==> src/rtl/knightrider_scheduler_if.sv <==
// Handshake/status bundle for the knightrider_scheduler LED scanner.
// The master drives requests and motion controls; the slave returns the LED/status view.
interface knightrider_scheduler_if;
  logic       start;
  logic       stop;
  logic [1:0] mode;
  logic [3:0] speed;
  logic [7:0] leds;
  logic [2:0] pos;
  logic       dir;
  logic       busy;
  logic       step;
  logic       sweep_done;

  modport master (
    output start, stop, mode, speed,
    input  leds, pos, dir, busy, step, sweep_done
  );

  modport slave (
    input  start, stop, mode, speed,
    output leds, pos, dir, busy, step, sweep_done
  );
endinterface

==> src/rtl/knightrider_scheduler.sv <==
// Scanning-LED position scheduler: bounce / wrap-up / wrap-down / hold motion, drain to HOME on stop.
// Define KNIGHTRIDER_TRAIL_EN to also light the previously visited position while busy.
module knightrider_scheduler #(
  parameter int unsigned TICK_DIV = 4,
  parameter logic [2:0]  HOME     = 3'd0
) (
  input  logic                  clk,
  input  logic                  arst_n,
  knightrider_scheduler_if.slave bus
);
  localparam int CNT_W = 21;

  typedef enum logic [1:0] {IDLE = 2'd0, RUN = 2'd1, DRAIN = 2'd2} state_t;

  state_t           state;
  logic [CNT_W-1:0] cnt;
  logic [3:0]       spd;
  logic [2:0]       pos_r;
  logic             dir_r;
  logic [7:0]       leds_r;
  logic             busy_r;
  logic             step_r;
  logic             done_r;

  logic [CNT_W-1:0] period_m1;
  logic             terminal;
  logic             adv;
  logic [2:0]       run_pos;
  logic             run_dir;
  logic             run_done;
  logic [2:0]       drain_pos;
  logic             drain_dir;

  function automatic logic [7:0] onehot(input logic [2:0] p);
    return 8'b1 << p;
  endfunction

  // Returns {dir, pos} after one step in the given motion mode.
  function automatic logic [3:0] run_move(input logic [1:0] m, input logic [2:0] p, input logic d);
    logic [3:0] res;
    res = {d, p};
    case (m)
      2'b00: begin
        if (d && p == 3'd7)       res = {1'b0, 3'd6};
        else if (!d && p == 3'd0) res = {1'b1, 3'd1};
        else if (d)               res = {1'b1, p + 3'd1};
        else                      res = {1'b0, p - 3'd1};
      end
      2'b01:   res = {1'b1, p + 3'd1};
      2'b10:   res = {1'b0, p - 3'd1};
      default: res = {d, p};
    endcase
    return res;
  endfunction

  function automatic logic sweep_hit(input logic [1:0] m, input logic [2:0] p);
    logic hit;
    case (m)
      2'b00:   hit = (p == 3'd0) || (p == 3'd7);
      2'b01:   hit = (p == 3'd0);
      2'b10:   hit = (p == 3'd7);
      default: hit = 1'b0;
    endcase
    return hit;
  endfunction

  assign period_m1 = (CNT_W'(spd) + CNT_W'(1)) * CNT_W'(TICK_DIV) - CNT_W'(1);
  assign terminal  = (cnt == period_m1);

  // A step only fires when no request redirects the FSM on the same edge.
  always_comb begin
    adv = 1'b0;
    if (terminal) begin
      if (state == RUN)   adv = !bus.stop;
      if (state == DRAIN) adv = !bus.start;
    end
    {run_dir, run_pos} = run_move(bus.mode, pos_r, dir_r);
    run_done = sweep_hit(bus.mode, run_pos);
    if (pos_r > HOME) begin
      drain_pos = pos_r - 3'd1;
      drain_dir = 1'b0;
    end else begin
      drain_pos = pos_r + 3'd1;
      drain_dir = 1'b1;
    end
  end

  always_ff @(posedge clk or negedge arst_n) begin
    if (!arst_n) begin
      state  <= IDLE;
      pos_r  <= HOME;
      dir_r  <= 1'b1;
      leds_r <= 8'h00;
      busy_r <= 1'b0;
      step_r <= 1'b0;
      done_r <= 1'b0;
      cnt    <= '0;
      spd    <= '0;
    end else begin
      step_r <= adv;
      done_r <= 1'b0;
      if (adv) begin
        cnt <= '0;
        spd <= bus.speed;
      end
      case (state)
        IDLE: begin
          cnt <= '0;
          spd <= bus.speed;
          if (bus.start) begin
            state  <= RUN;
            busy_r <= 1'b1;
            leds_r <= onehot(pos_r);
          end
        end
        RUN: begin
          if (bus.stop) begin
            cnt <= '0;
            if (pos_r == HOME) begin
              state  <= IDLE;
              busy_r <= 1'b0;
              leds_r <= 8'h00;
            end else begin
              state <= DRAIN;
            end
          end else if (adv) begin
            pos_r  <= run_pos;
            dir_r  <= run_dir;
            done_r <= run_done;
            leds_r <= onehot(run_pos);
          end else begin
            cnt <= cnt + CNT_W'(1);
          end
        end
        DRAIN: begin
          if (bus.start) begin
            state <= RUN;
            cnt   <= '0;
          end else if (adv) begin
            pos_r <= drain_pos;
            dir_r <= drain_dir;
            if (drain_pos == HOME) begin
              state  <= IDLE;
              busy_r <= 1'b0;
              leds_r <= 8'h00;
            end else begin
              leds_r <= onehot(drain_pos);
            end
          end else begin
            cnt <= cnt + CNT_W'(1);
          end
        end
        default: state <= IDLE;
      endcase
    end
  end

`ifdef KNIGHTRIDER_TRAIL_EN
  logic [2:0] prev_pos;

  always_ff @(posedge clk or negedge arst_n) begin
    if (!arst_n)                              prev_pos <= HOME;
    else if ((state == IDLE && bus.start) || adv) prev_pos <= pos_r;
  end

  assign bus.leds = leds_r | (busy_r ? onehot(prev_pos) : 8'h00);
`else
  assign bus.leds = leds_r;
`endif

  assign bus.pos        = pos_r;
  assign bus.dir        = dir_r;
  assign bus.busy       = busy_r;
  assign bus.step       = step_r;
  assign bus.sweep_done = done_r;
endmodule

==> src/flat_wrapper.sv <==
// flat-port wrapper written by rule: the top's interface ports become plain ports
module knightrider_scheduler_flat 
#(
  parameter int unsigned TICK_DIV = 4,
  parameter logic [2:0]  HOME     = 3'd0
)
  (clk, arst_n, bus_start, bus_stop, bus_mode, bus_speed, bus_leds, bus_pos, bus_dir, bus_busy, bus_step, bus_sweep_done);
  knightrider_scheduler_if bus_i ();
  input  logic clk;
  input  logic arst_n;
  input wire logic [$bits(bus_i.start)-1:0] bus_start;
  input wire logic [$bits(bus_i.stop)-1:0] bus_stop;
  input wire logic [$bits(bus_i.mode)-1:0] bus_mode;
  input wire logic [$bits(bus_i.speed)-1:0] bus_speed;
  output wire logic [$bits(bus_i.leds)-1:0] bus_leds;
  output wire logic [$bits(bus_i.pos)-1:0] bus_pos;
  output wire logic [$bits(bus_i.dir)-1:0] bus_dir;
  output wire logic [$bits(bus_i.busy)-1:0] bus_busy;
  output wire logic [$bits(bus_i.step)-1:0] bus_step;
  output wire logic [$bits(bus_i.sweep_done)-1:0] bus_sweep_done;
  assign bus_i.start = bus_start;
  assign bus_i.stop = bus_stop;
  assign bus_i.mode = bus_mode;
  assign bus_i.speed = bus_speed;
  assign bus_leds = bus_i.leds;
  assign bus_pos = bus_i.pos;
  assign bus_dir = bus_i.dir;
  assign bus_busy = bus_i.busy;
  assign bus_step = bus_i.step;
  assign bus_sweep_done = bus_i.sweep_done;
  knightrider_scheduler #(.TICK_DIV(TICK_DIV), .HOME(HOME)) u_core (.clk(clk), .arst_n(arst_n), .bus(bus_i));
endmodule
==> config.mk <==
export PLATFORM = asap7
export DESIGN_NAME = knightrider_scheduler_flat
export DESIGN_NICKNAME = d
export VERILOG_FILES = /design/src/rtl/knightrider_scheduler_if.sv /design/src/rtl/knightrider_scheduler.sv /design/src/flat_wrapper.sv
export SDC_FILE = /design/constraint.sdc
export NUM_CORES = 1
export LEC_CHECK = 0
export BUFFER_PORTS_ARGS = -buffer_cell BUFx2_ASAP7_75t_R
export CAP_MARGIN = 0
export CORE_MARGIN = 1
export CORE_UTILIZATION = 25
export CORNER = TC
export DETAILED_ROUTE_END_ITERATION = 10
export PLACE_DENSITY_LB_ADDON = 0.08
export SYNTH_ARGS = -nofsm -noshare
export SYNTH_HDL_FRONTEND = slang
export SYNTH_SLANG_ARGS = --single-unit
export TNS_END_PERCENT = 30
==> constraint.sdc <==
# times in ps, capacitances in fF
create_clock -name clk -period 620 [get_ports clk]
set_clock_uncertainty 20 [all_clocks]
set_input_delay 124 -clock clk [delete_from_list [all_inputs] [get_ports clk]]
set_output_delay 124 -clock clk [all_outputs]
set_load 5 [all_outputs]
== Word level (Yosys, flattened, before mapping) ==
Cells that the tools add are included.
Word-level totals
  bits in read-only memories: 0
  input bits: 10
  output and inout bits: 15
  memories: 0
  latch bits: 0
  memory bits (writable): 0
  register bits after elaboration: 42
  logic and storage cells: 109
Operators by class
  bitwise operators: 0
  $mul: 0
  order comparisons: 1
  add/sub/neg operators: 5
  eq/ne operators: 20
  muxes and demuxes: 52
  reductions and logical operators: 19
  divide/modulo/power cells: 0
  shifts and indexed selects: 3
Operators with widths (count)
  $mux W21: 4
  $pmux W21 S3: 1
  $mux W8: 7
  $pmux W8 S3: 1
  $shl A1 B3 Y8 const A: 3
  $add A21 B1 Y21 const B: 1
  $eq A21 B21 Y1: 1
  $sub A21 B1 Y21 const B: 1
  $mux W4: 5
  $mux W1: 17
  $mux W3: 5
  $mux W2: 6
  $ne A2 B2 Y1 const B: 6
  $pmux W4 S3: 1
  $reduce_and A6 Y1: 2
  $logic_not A3 Y1: 3
  $reduce_and A7 Y1: 1
  $eq A3 B3 Y1 const B: 2
  $ne A3 B2 Y1 const B: 2
  $ne A3 B3 Y1 const B: 2
  $pmux W1 S3: 2
  $pmux W2 S3: 1
  $pmux W3 S2: 1
  $add A4 B1 Y5 const B: 1
  16 further kinds: 24

== Longest topological paths before layout ==
Gate-level depths: netlist of the first run.
  depth in word-level cells: 11
  mapped depth: 8
  depth with buffers taken out: 6

== Worst setup path after synthesis of the first run ==
OpenSTA, ideal clock, no wires.
  path type: register -> register
  from: register u_core.cnt[0]
  to: register u_core.cnt[19]
  arrival time: 353.3 ps
  buffers on the path: 0
  period minus slack after synthesis: 391.9 ps
  path slack: 228.1 ps
  data required time: 581.5 ps
  stages on the path, launching flop included: 7
  library setup time: 18.5 ps
  path through: DFFASRHQNx1 -> OR4x1 -> OR5x1 -> OR5x1 -> OR4x1 -> XOR2x2 -> AND2x4
On the way
  cells in the longest elaborated chain, start to end: 6
  elaborated cells on any way between the ends: 8
  classes of those cells: add/sub: 1; eq/ne: 1; mux: 6
RTL lines
  start, declared: line knightrider_scheduler.sv:16  | logic [CNT_W-1:0] cnt;
  start signal, assigned: line knightrider_scheduler.sv:132  | cnt <= cnt + CNT_W'(1);
  start signal, assigned: line knightrider_scheduler.sv:150  | cnt <= cnt + CNT_W'(1);
  parallel branches: the longest is 5 deep, another holds $add A21 B1 Y21
  $pmux W21 S3 (*): line knightrider_scheduler.sv:106  | case (state)
Every way passes the cells marked *.
A chain may end at the register's enable or synchronous reset.

== Worst setup path after layout of the first run ==
  from: register u_core.pos_r[0], in the netlist u_core.bus.pos[0]
  to: output port bus_pos[0]
RTL lines
  start, declared: line knightrider_scheduler.sv:18  | logic [2:0] pos_r;
  start signal, assigned: line knightrider_scheduler.sv:127  | pos_r <= run_pos;
  start signal, assigned: line knightrider_scheduler.sv:140  | pos_r <= drain_pos;
  end, declared: line flat_wrapper.sv:16  | output wire logic [$bits(bus_i.pos)-1:0] bus_pos;
No word-level cell between the ends.

==> flow_metrics.py, run 1 <==
metrics = {
    "synthesis": {
        "synth_commonest_cells": "DFFASRHQNx1 (42), INVx1 (31), AO21x1 (26)",
        "synth-seq-cells": 42,
        "syn-instance-count": 315,
        "yosysWarnings": 1,
        "synth.avg_cell_area_um2": 0.135,
        "ys_async_sr_fraction_pct": 100,
        "synth_top_area_share_pct": 37.4,
        "yosysMostFrequentCell": "DFFASRHQNx1",
        "syn_area_um2": 42.6,
        "ys.flop_type": "DFFASRHQNx1",
        "synth_sequential_area_ratio_pct": 37.4,
        "yosys-top-cells-area": "DFFASRHQNx1 (37%), AO21x1 (5.3%), OAI21x1 (5.2%)",
        "synthDistinctLibCells": 35,
        "yosys.area.top_type": "DFFASRHQNx1",
    },
    "clock_tree": {
        "cts_buffers": 5,
        "postCtsSetupBuffers": 0,
        "cts_htree_levels": 2,
        "cts_tree": "built",
        "ctsResizeCount": 0,
        "clockBufferDepth": 2,
        "cts_root_buffer": "BUFx4",
        "cts.sinks": 42,
        "clk_latency_ps": 59,
        "clk_pin_slew_ps": 26,
        "hold_buffers": 0,
    },
    "setup_path": {
        "cp.arrival_ps": 294,
        "worstSetupStartpointType": "flip-flop",
        "r2r_cells": 6,
        "rr_startpoint": "u_core.state[1]",
        "cp.required_ps": 476,
        "worstSetupEndpointType": "output port",
        "r2r_end": "u_core.cnt[3]",
        "critPathKind": "flip-flop to output port",
        "reg2reg_slack_ps": 194,
        "path_max_fanout": 19,
    },
    "timing": {
        "final-setup-viol-count": 0,
        "relSlewSlack_pct": 50.0,
        "timing.final.ws_setup_ps": 182,
        "fin_crit_ps": 438,
        "fmax_mhz": 2280,
        "tightest_slew_ps": 160,
        "finalHoldViolCount": 0,
        "setup_tns_ps": 0,
        "final_max_slew_viol_count": 0,
        "fin_crit_sh_pct": 70.6,
        "rsz0062_at_grt": "no",
    },
    "placed_design": {
        "place_ws_ps": 198,
        "dp_hpwl_um": 755,
        "placement.io_buffers": 24,
        "gp_congestion": 0.529,
    },
    "global_route": {
        "overflow": 0,
        "grt_pass1_wl_mm": 1.61,
        "grt_usage_pct": 5.62,
        "grt_util_m2_pct": 13.5,
        "groute.layer.m3.usage_pct": 10.9,
        "gr-usage-m4_pct": 1.72,
        "top_usage_layer": "M2",
        "grt_pass1_vias": 2984,
        "grt_max_degree": 24,
    },
    "pwr": {
        "p_per_area_nw_per_um2": 5560,
        "p_leak_nw": 35.8,
        "ir_drop_v": 0.00146,
    },
    "die": {
        "coreArea_um2": 169,
        "dieArea_um2": 226,
        "start_util_pct": 25.2,
        "design.portCount": 25,
        "die_w_um": 15.0,
        "die_h_um": 15.0,
        "num_rows": 48,
    },
    "layout": {
        "seqCellArea_um2": 15.9,
        "area_growth_syn_to_layout_pct": 15.1,
        "fin_nets": 385,
        "drive_gt1_share_pct": 26.9,
        "fillers": 827,
        "n_antenna_cell": 0,
        "multi_input_area_um2": 24.3,
    },
    "drt": {
        "finalWirelength_mm": 1.02,
        "drt_first_pass_iters": 3,
        "drtIter0Drc": 91,
        "drtAntennaViolNets": 0,
        "vias": 3245,
        "wl_per_cell_um": 2.15,
        "viasPerCell": 6.88,
        "route.detailed.drc": 0,
    },
    "min_path": {
        "min_to": "u_core.bus.leds[4]",
        "worstHoldStart": "u_core.bus.leds[4]",
        "whs_path_depth": 1,
        "hold_path_class": "flip-flop to flip-flop",
    },
    "outcome": {
        "outcome": "complete, no violations",
    },
    "job": {
        "cap_violations": 0,
    },
}
[worst max-delay path, cell delays in order (launching register included)]
cell and delay (ps):
DFFASRHQNx1 127, INVx1 60, BUFx2 45
[area by class of cell]
cell class | instances | share of cell area, %
Tie cell | 42 | 3.75
Sequential cell | 42 | 32.5
Inverter | 31 | 2.77
Timing Repair Buffer | 25 | 3.75
Clock inverter | 1 | 0.178
Clock buffer | 7 | 1.81
Multi-Input combinational cell | 228 | 49.6
Tap cell | 96 | 5.71
[cell usage in the layout, fill, tap and decap left out, types with 8 or more instances in the layout]
master,Yosys,routed
OAI21x1,19,19
TIEHIx1,1,42
OR3x1,20,20
NOR2x1,8,8
OR2x2,10,10
AND2x2,19,19
BUFx2,12,24
OA21x2,14,14
NAND2x1,14,14
AOI21x1,8,8
INVx1,31,31
AO21x1,26,26
AND4x1,12,12
DFFASRHQNx1,42,42
AND3x1,22,22
[state kept, by name, indices dropped and copies added, names as in the netlist]
name,count
u_core.bus.pos,3
u_core.bus.busy,1
u_core.state,2
u_core.bus.sweep_done,1
u_core.spd,4
u_core.bus.leds,8
u_core.cnt,21
u_core.bus.dir,1
u_core.bus.step,1
[stage by stage]
| step | hold WS (ps) | cell area [µm²] | cells | util [%] | power [mW] |
|---|---|---|---|---|---|
| final | 36.6 | 49.0 | 472 | 29.1 | 0.273 |
| after global routing | 37.8 | 49.0 | 472 | 29.1 | 0.286 |
| after CTS | 36.8 | 49.0 | 472 | 29.1 | 0.276 |
| after detailed placement | 37.7 | 48.0 | 464 | 28.5 | 0.219 |
| after global placement | 37.6 | 48.0 | 464 | 28.5 | 0.220 |
| after floorplan | 34.6 | 44.4 | 356 | - | 0.196 |
[cells by family (layout without fill, tap and decap cells)]
kind of cell	Yosys count	in the layout	share of synthesized area [%]
AND/OR/NAND/NOR	126	126	27.9
AO/OA/AOI/OAI	93	93	25.8
flip-flops	42	42	37.4
buffers and inverters	44	64	5.45
XOR/XNOR	9	9	3.39
other	1	42	0.103
[routing by layer]
| layer | up-vias | part of all wire (%) | routed length [µm] |
|---|---|---|---|
| M1 | 1215 | - | - |
| M2 | 1904 | 44 | 450 |
| M3 | 110 | 49 | 494 |
| M4 | 16 | 5.2 | 53 |
| M5 | 0 | 1.7 | 17 |
| M6 | 0 | 0 | 0 |
| M7 | - | 0 | 0 |
[power by group]
group          total [mW]  leakage (nW)  switching [mW]  internal [mW]
Clock              0.0565          1.24          0.0290         0.0275
Sequential         0.0947          6.60          0.0174         0.0773
Combinational       0.121          27.9          0.0721         0.0493
[how the worst max path moves through the flow]
| stage | startpoint | endpoint | slack (ps) | depth (start not counted) |
|---|---|---|---|---|
| floorplan | u_core.cnt[0] | u_core.cnt[19] | 228 | 6 |
| global placement | bus_stop | u_core.cnt[3] | 204 | 6 |
| detailed placement | u_core.state[1] | u_core.cnt[3] | 198 | 6 |
| CTS | u_core.bus.pos[0] | bus_pos[0] | 178 | 2 |
| global route | u_core.bus.pos[0] | bus_pos[0] | 167 | 2 |
| finish | u_core.bus.pos[0] | bus_pos[0] | 182 | 2 |
Power figures use the tool's default switching activity.
==> run 2: changes to the inputs <==
==> constraint.sdc (replaced) <==
# times in ps, capacitances in fF
create_clock -name clk -period 454 [get_ports clk]
set_clock_uncertainty 20 [all_clocks]
set_input_delay 90.8 -clock clk [delete_from_list [all_inputs] [get_ports clk]]
set_output_delay 90.8 -clock clk [all_outputs]
set_load 5 [all_outputs]
==> run 2 against run 1 <==
  * Setup slack lost 140 ps
  * Clock power increased by 43%
  * Via count down 0.92%
  * Sequential share of layout area shrank 0.61 points
  * Routed wire length is 0.30% higher
  * Global-route usage barely moved
  * Utilization up 0.55 points
  * Sequential power rose by 31%
  * Power rose by 39%
  * Critical path depth increased by 4
  * Highest routed layer unchanged
==> flow_metrics.py, run 2 (synthesis gave the netlist of run 1 again) <==
metrics = {
    "global_route": {
        "grt_pass1_vias": 2953,
        "overflow": 0,
        "grt_usage_pct": 5.65,
        "grt_pass1_wl_mm": 1.61,
        "grt_max_degree": 32,
    },
    "layout": {
        "fillers": 804,
        "fin_nets": 392,
        "mostFrequentLayoutCells": "DFFASRHQNx1 (42), TIEHIx1 (42), INVx1 (31)",
        "final_area_um2": 50.0,
        "n_antenna_cell": 0,
        "largest-register": "u_core.cnt",
        "drive_gt1_share_pct": 28.2,
        "largest_reg_flops": 21,
        "area_growth_syn_to_layout_pct": 17.3,
        "final_cells": 479,
    },
    "timing": {
        "finalHoldViolCount": 0,
        "relSlewSlack_pct": 50.8,
        "fmax_mhz": 2440,
        "final-setup-viol-count": 0,
        "timing.final.ws_setup_ps": 44.2,
        "final_max_slew_viol_count": 0,
        "rsz0062_at_grt": "no",
        "setup_tns_ps": 0,
        "fin_crit_sh_pct": 90.3,
        "fin_crit_ps": 410,
        "tightest_slew_ps": 157,
    },
    "drt": {
        "viasPerCell": 6.71,
        "drtIter0Drc": 44,
        "wl_per_cell_um": 2.13,
        "finalWirelength_mm": 1.02,
        "drt_first_pass_iters": 3,
        "route.detailed.drc": 0,
        "vias": 3215,
        "drtAntennaViolNets": 0,
    },
    "pwr": {
        "p_comb_share_pct": 46.0,
        "p_per_area_nw_per_um2": 7590,
        "switching_share_pct": 43.2,
        "p_int_mw": 0.215,
        "p_leak_nw": 37.3,
        "ir_drop_v": 0.00182,
        "power_frac_seq_pct": 32.7,
        "clock_power_share_pct": 21.3,
        "total_power_mw": 0.379,
        "p_switching_mw": 0.164,
    },
    "setup_path": {
        "cp.required_ps": 478,
        "reg2reg_slack_ps": 44,
        "rr_startpoint": "u_core.cnt[0]",
        "path_max_fanout": 6,
        "crit_path_end": "u_core.cnt[19]",
        "startpoint": "u_core.cnt[0]",
        "r2r_end": "u_core.cnt[19]",
        "r2r_cells": 6,
        "cp.arrival_ps": 434,
        "worstSetupEndpointType": "flip-flop",
        "critPathKind": "flip-flop to flip-flop",
        "worstSetupStartpointType": "flip-flop",
    },
    "clock_tree": {
        "clk_latency_ps": 60,
        "cts_tree": "built",
        "postCtsSetupBuffers": 0,
        "cts_root_buffer": "BUFx4",
        "cts_htree_levels": 2,
        "cts.sinks": 42,
        "ctsResizeCount": 0,
        "hold_buffers": 0,
        "cts_buffers": 5,
        "clk_pin_slew_ps": 27,
        "clockBufferDepth": 2,
    },
    "die": {
        "num_rows": 48,
        "die_w_um": 15.0,
        "die_h_um": 15.0,
        "coreArea_um2": 169,
        "start_util_pct": 25.2,
        "dieArea_um2": 226,
        "design.portCount": 25,
    },
    "outcome": {
        "outcome": "complete, no violations",
    },
    "min_path": {
        "hold_path_class": "primary input to flip-flop",
    },
    "placed_design": {
        "placed_area_um2": 48.7,
        "placement.io_buffers": 24,
        "gp_congestion": 0.526,
        "dp_hpwl_um": 778,
        "dp.cells": 471,
        "place_ws_ps": 48.8,
    },
    "job": {
        "cap_violations": 0,
    },
}
-- run 2: cell count changes in the layout (fill, tap and decap cells not counted) --
cell          change
INVx4             -1
BUFx6f            +1
BUFx8             -1
CKINVDCx5p33      +1
BUFx10            +1
BUFx3             +6
-- run 2: through the flow --
stage | util [%] | hold slack [ps]
2_1_floorplan | - | 34.6
3_3_place_gp | 28.9 | 37.7
3_5_place_dp | 28.9 | 38.6
4_1_cts | 29.6 | 20.6
5_1_grt | 29.6 | 17.4
6_report | 29.6 | 22.1
-- run 2: worst min path at each step --
stage                             from            endpoint  slack, ps  depth (start not counted)
finish                    bus_speed[2]       u_core.spd[2]         22                          3
global route              bus_speed[2]       u_core.spd[2]         17                          3
CTS                       bus_speed[1]       u_core.spd[1]         21                          3
detailed placement  u_core.bus.leds[1]  u_core.bus.leds[1]         39                          1
global placement    u_core.bus.leds[4]  u_core.bus.leds[4]         38                          1
floorplan                u_core.spd[1]       u_core.spd[1]         35                          1
-- run 2: critical path, cell delays in order, from the launching register on --
cell         delay [ps]
DFFASRHQNx1          81
OR4x1                55
OR5x1                67
OR5x1                63
OR4x1                51
XOR2x2               39
AND2x4               18
-- run 2: power groups by stage --
stage | Sequential, mW | Clock (mW) | Combinational, mW
2_1_floorplan | 0.123 | 0 | 0.144
3_3_place_gp | 0.127 | 0 | 0.177
3_5_place_dp | 0.127 | 0 | 0.176
4_1_cts | 0.125 | 0.0837 | 0.176
5_1_grt | 0.126 | 0.0869 | 0.184
6_report | 0.124 | 0.0806 | 0.174
-- run 2: area by class of cell --
cell class	instances	area [µm²]	area share, %
flip-flops and latches	42	15.9	31.9
repair buffers	32	2.51	5.02
clock buffers	7	0.919	1.84
inverters	31	1.36	2.71
multi-input cells	228	24.3	48.6
clock inverters	1	0.321	0.642
tie cells	42	1.84	3.68
well taps	96	2.80	5.60
-- run 2: per-layer routing --
| layer | vias to the layer above | global-route usage, % | wire [µm] |
|---|---|---|---|
| M1 | 1229 | - | - |
| M2 | 1876 | 13.4 | 453 |
| M3 | 94 | 11.2 | 501 |
| M4 | 16 | 1.71 | 46 |
| M5 | 0 | 1.21 | 17 |
| M6 | 0 | 0 | 0 |
| M7 | - | 0 | 0 |
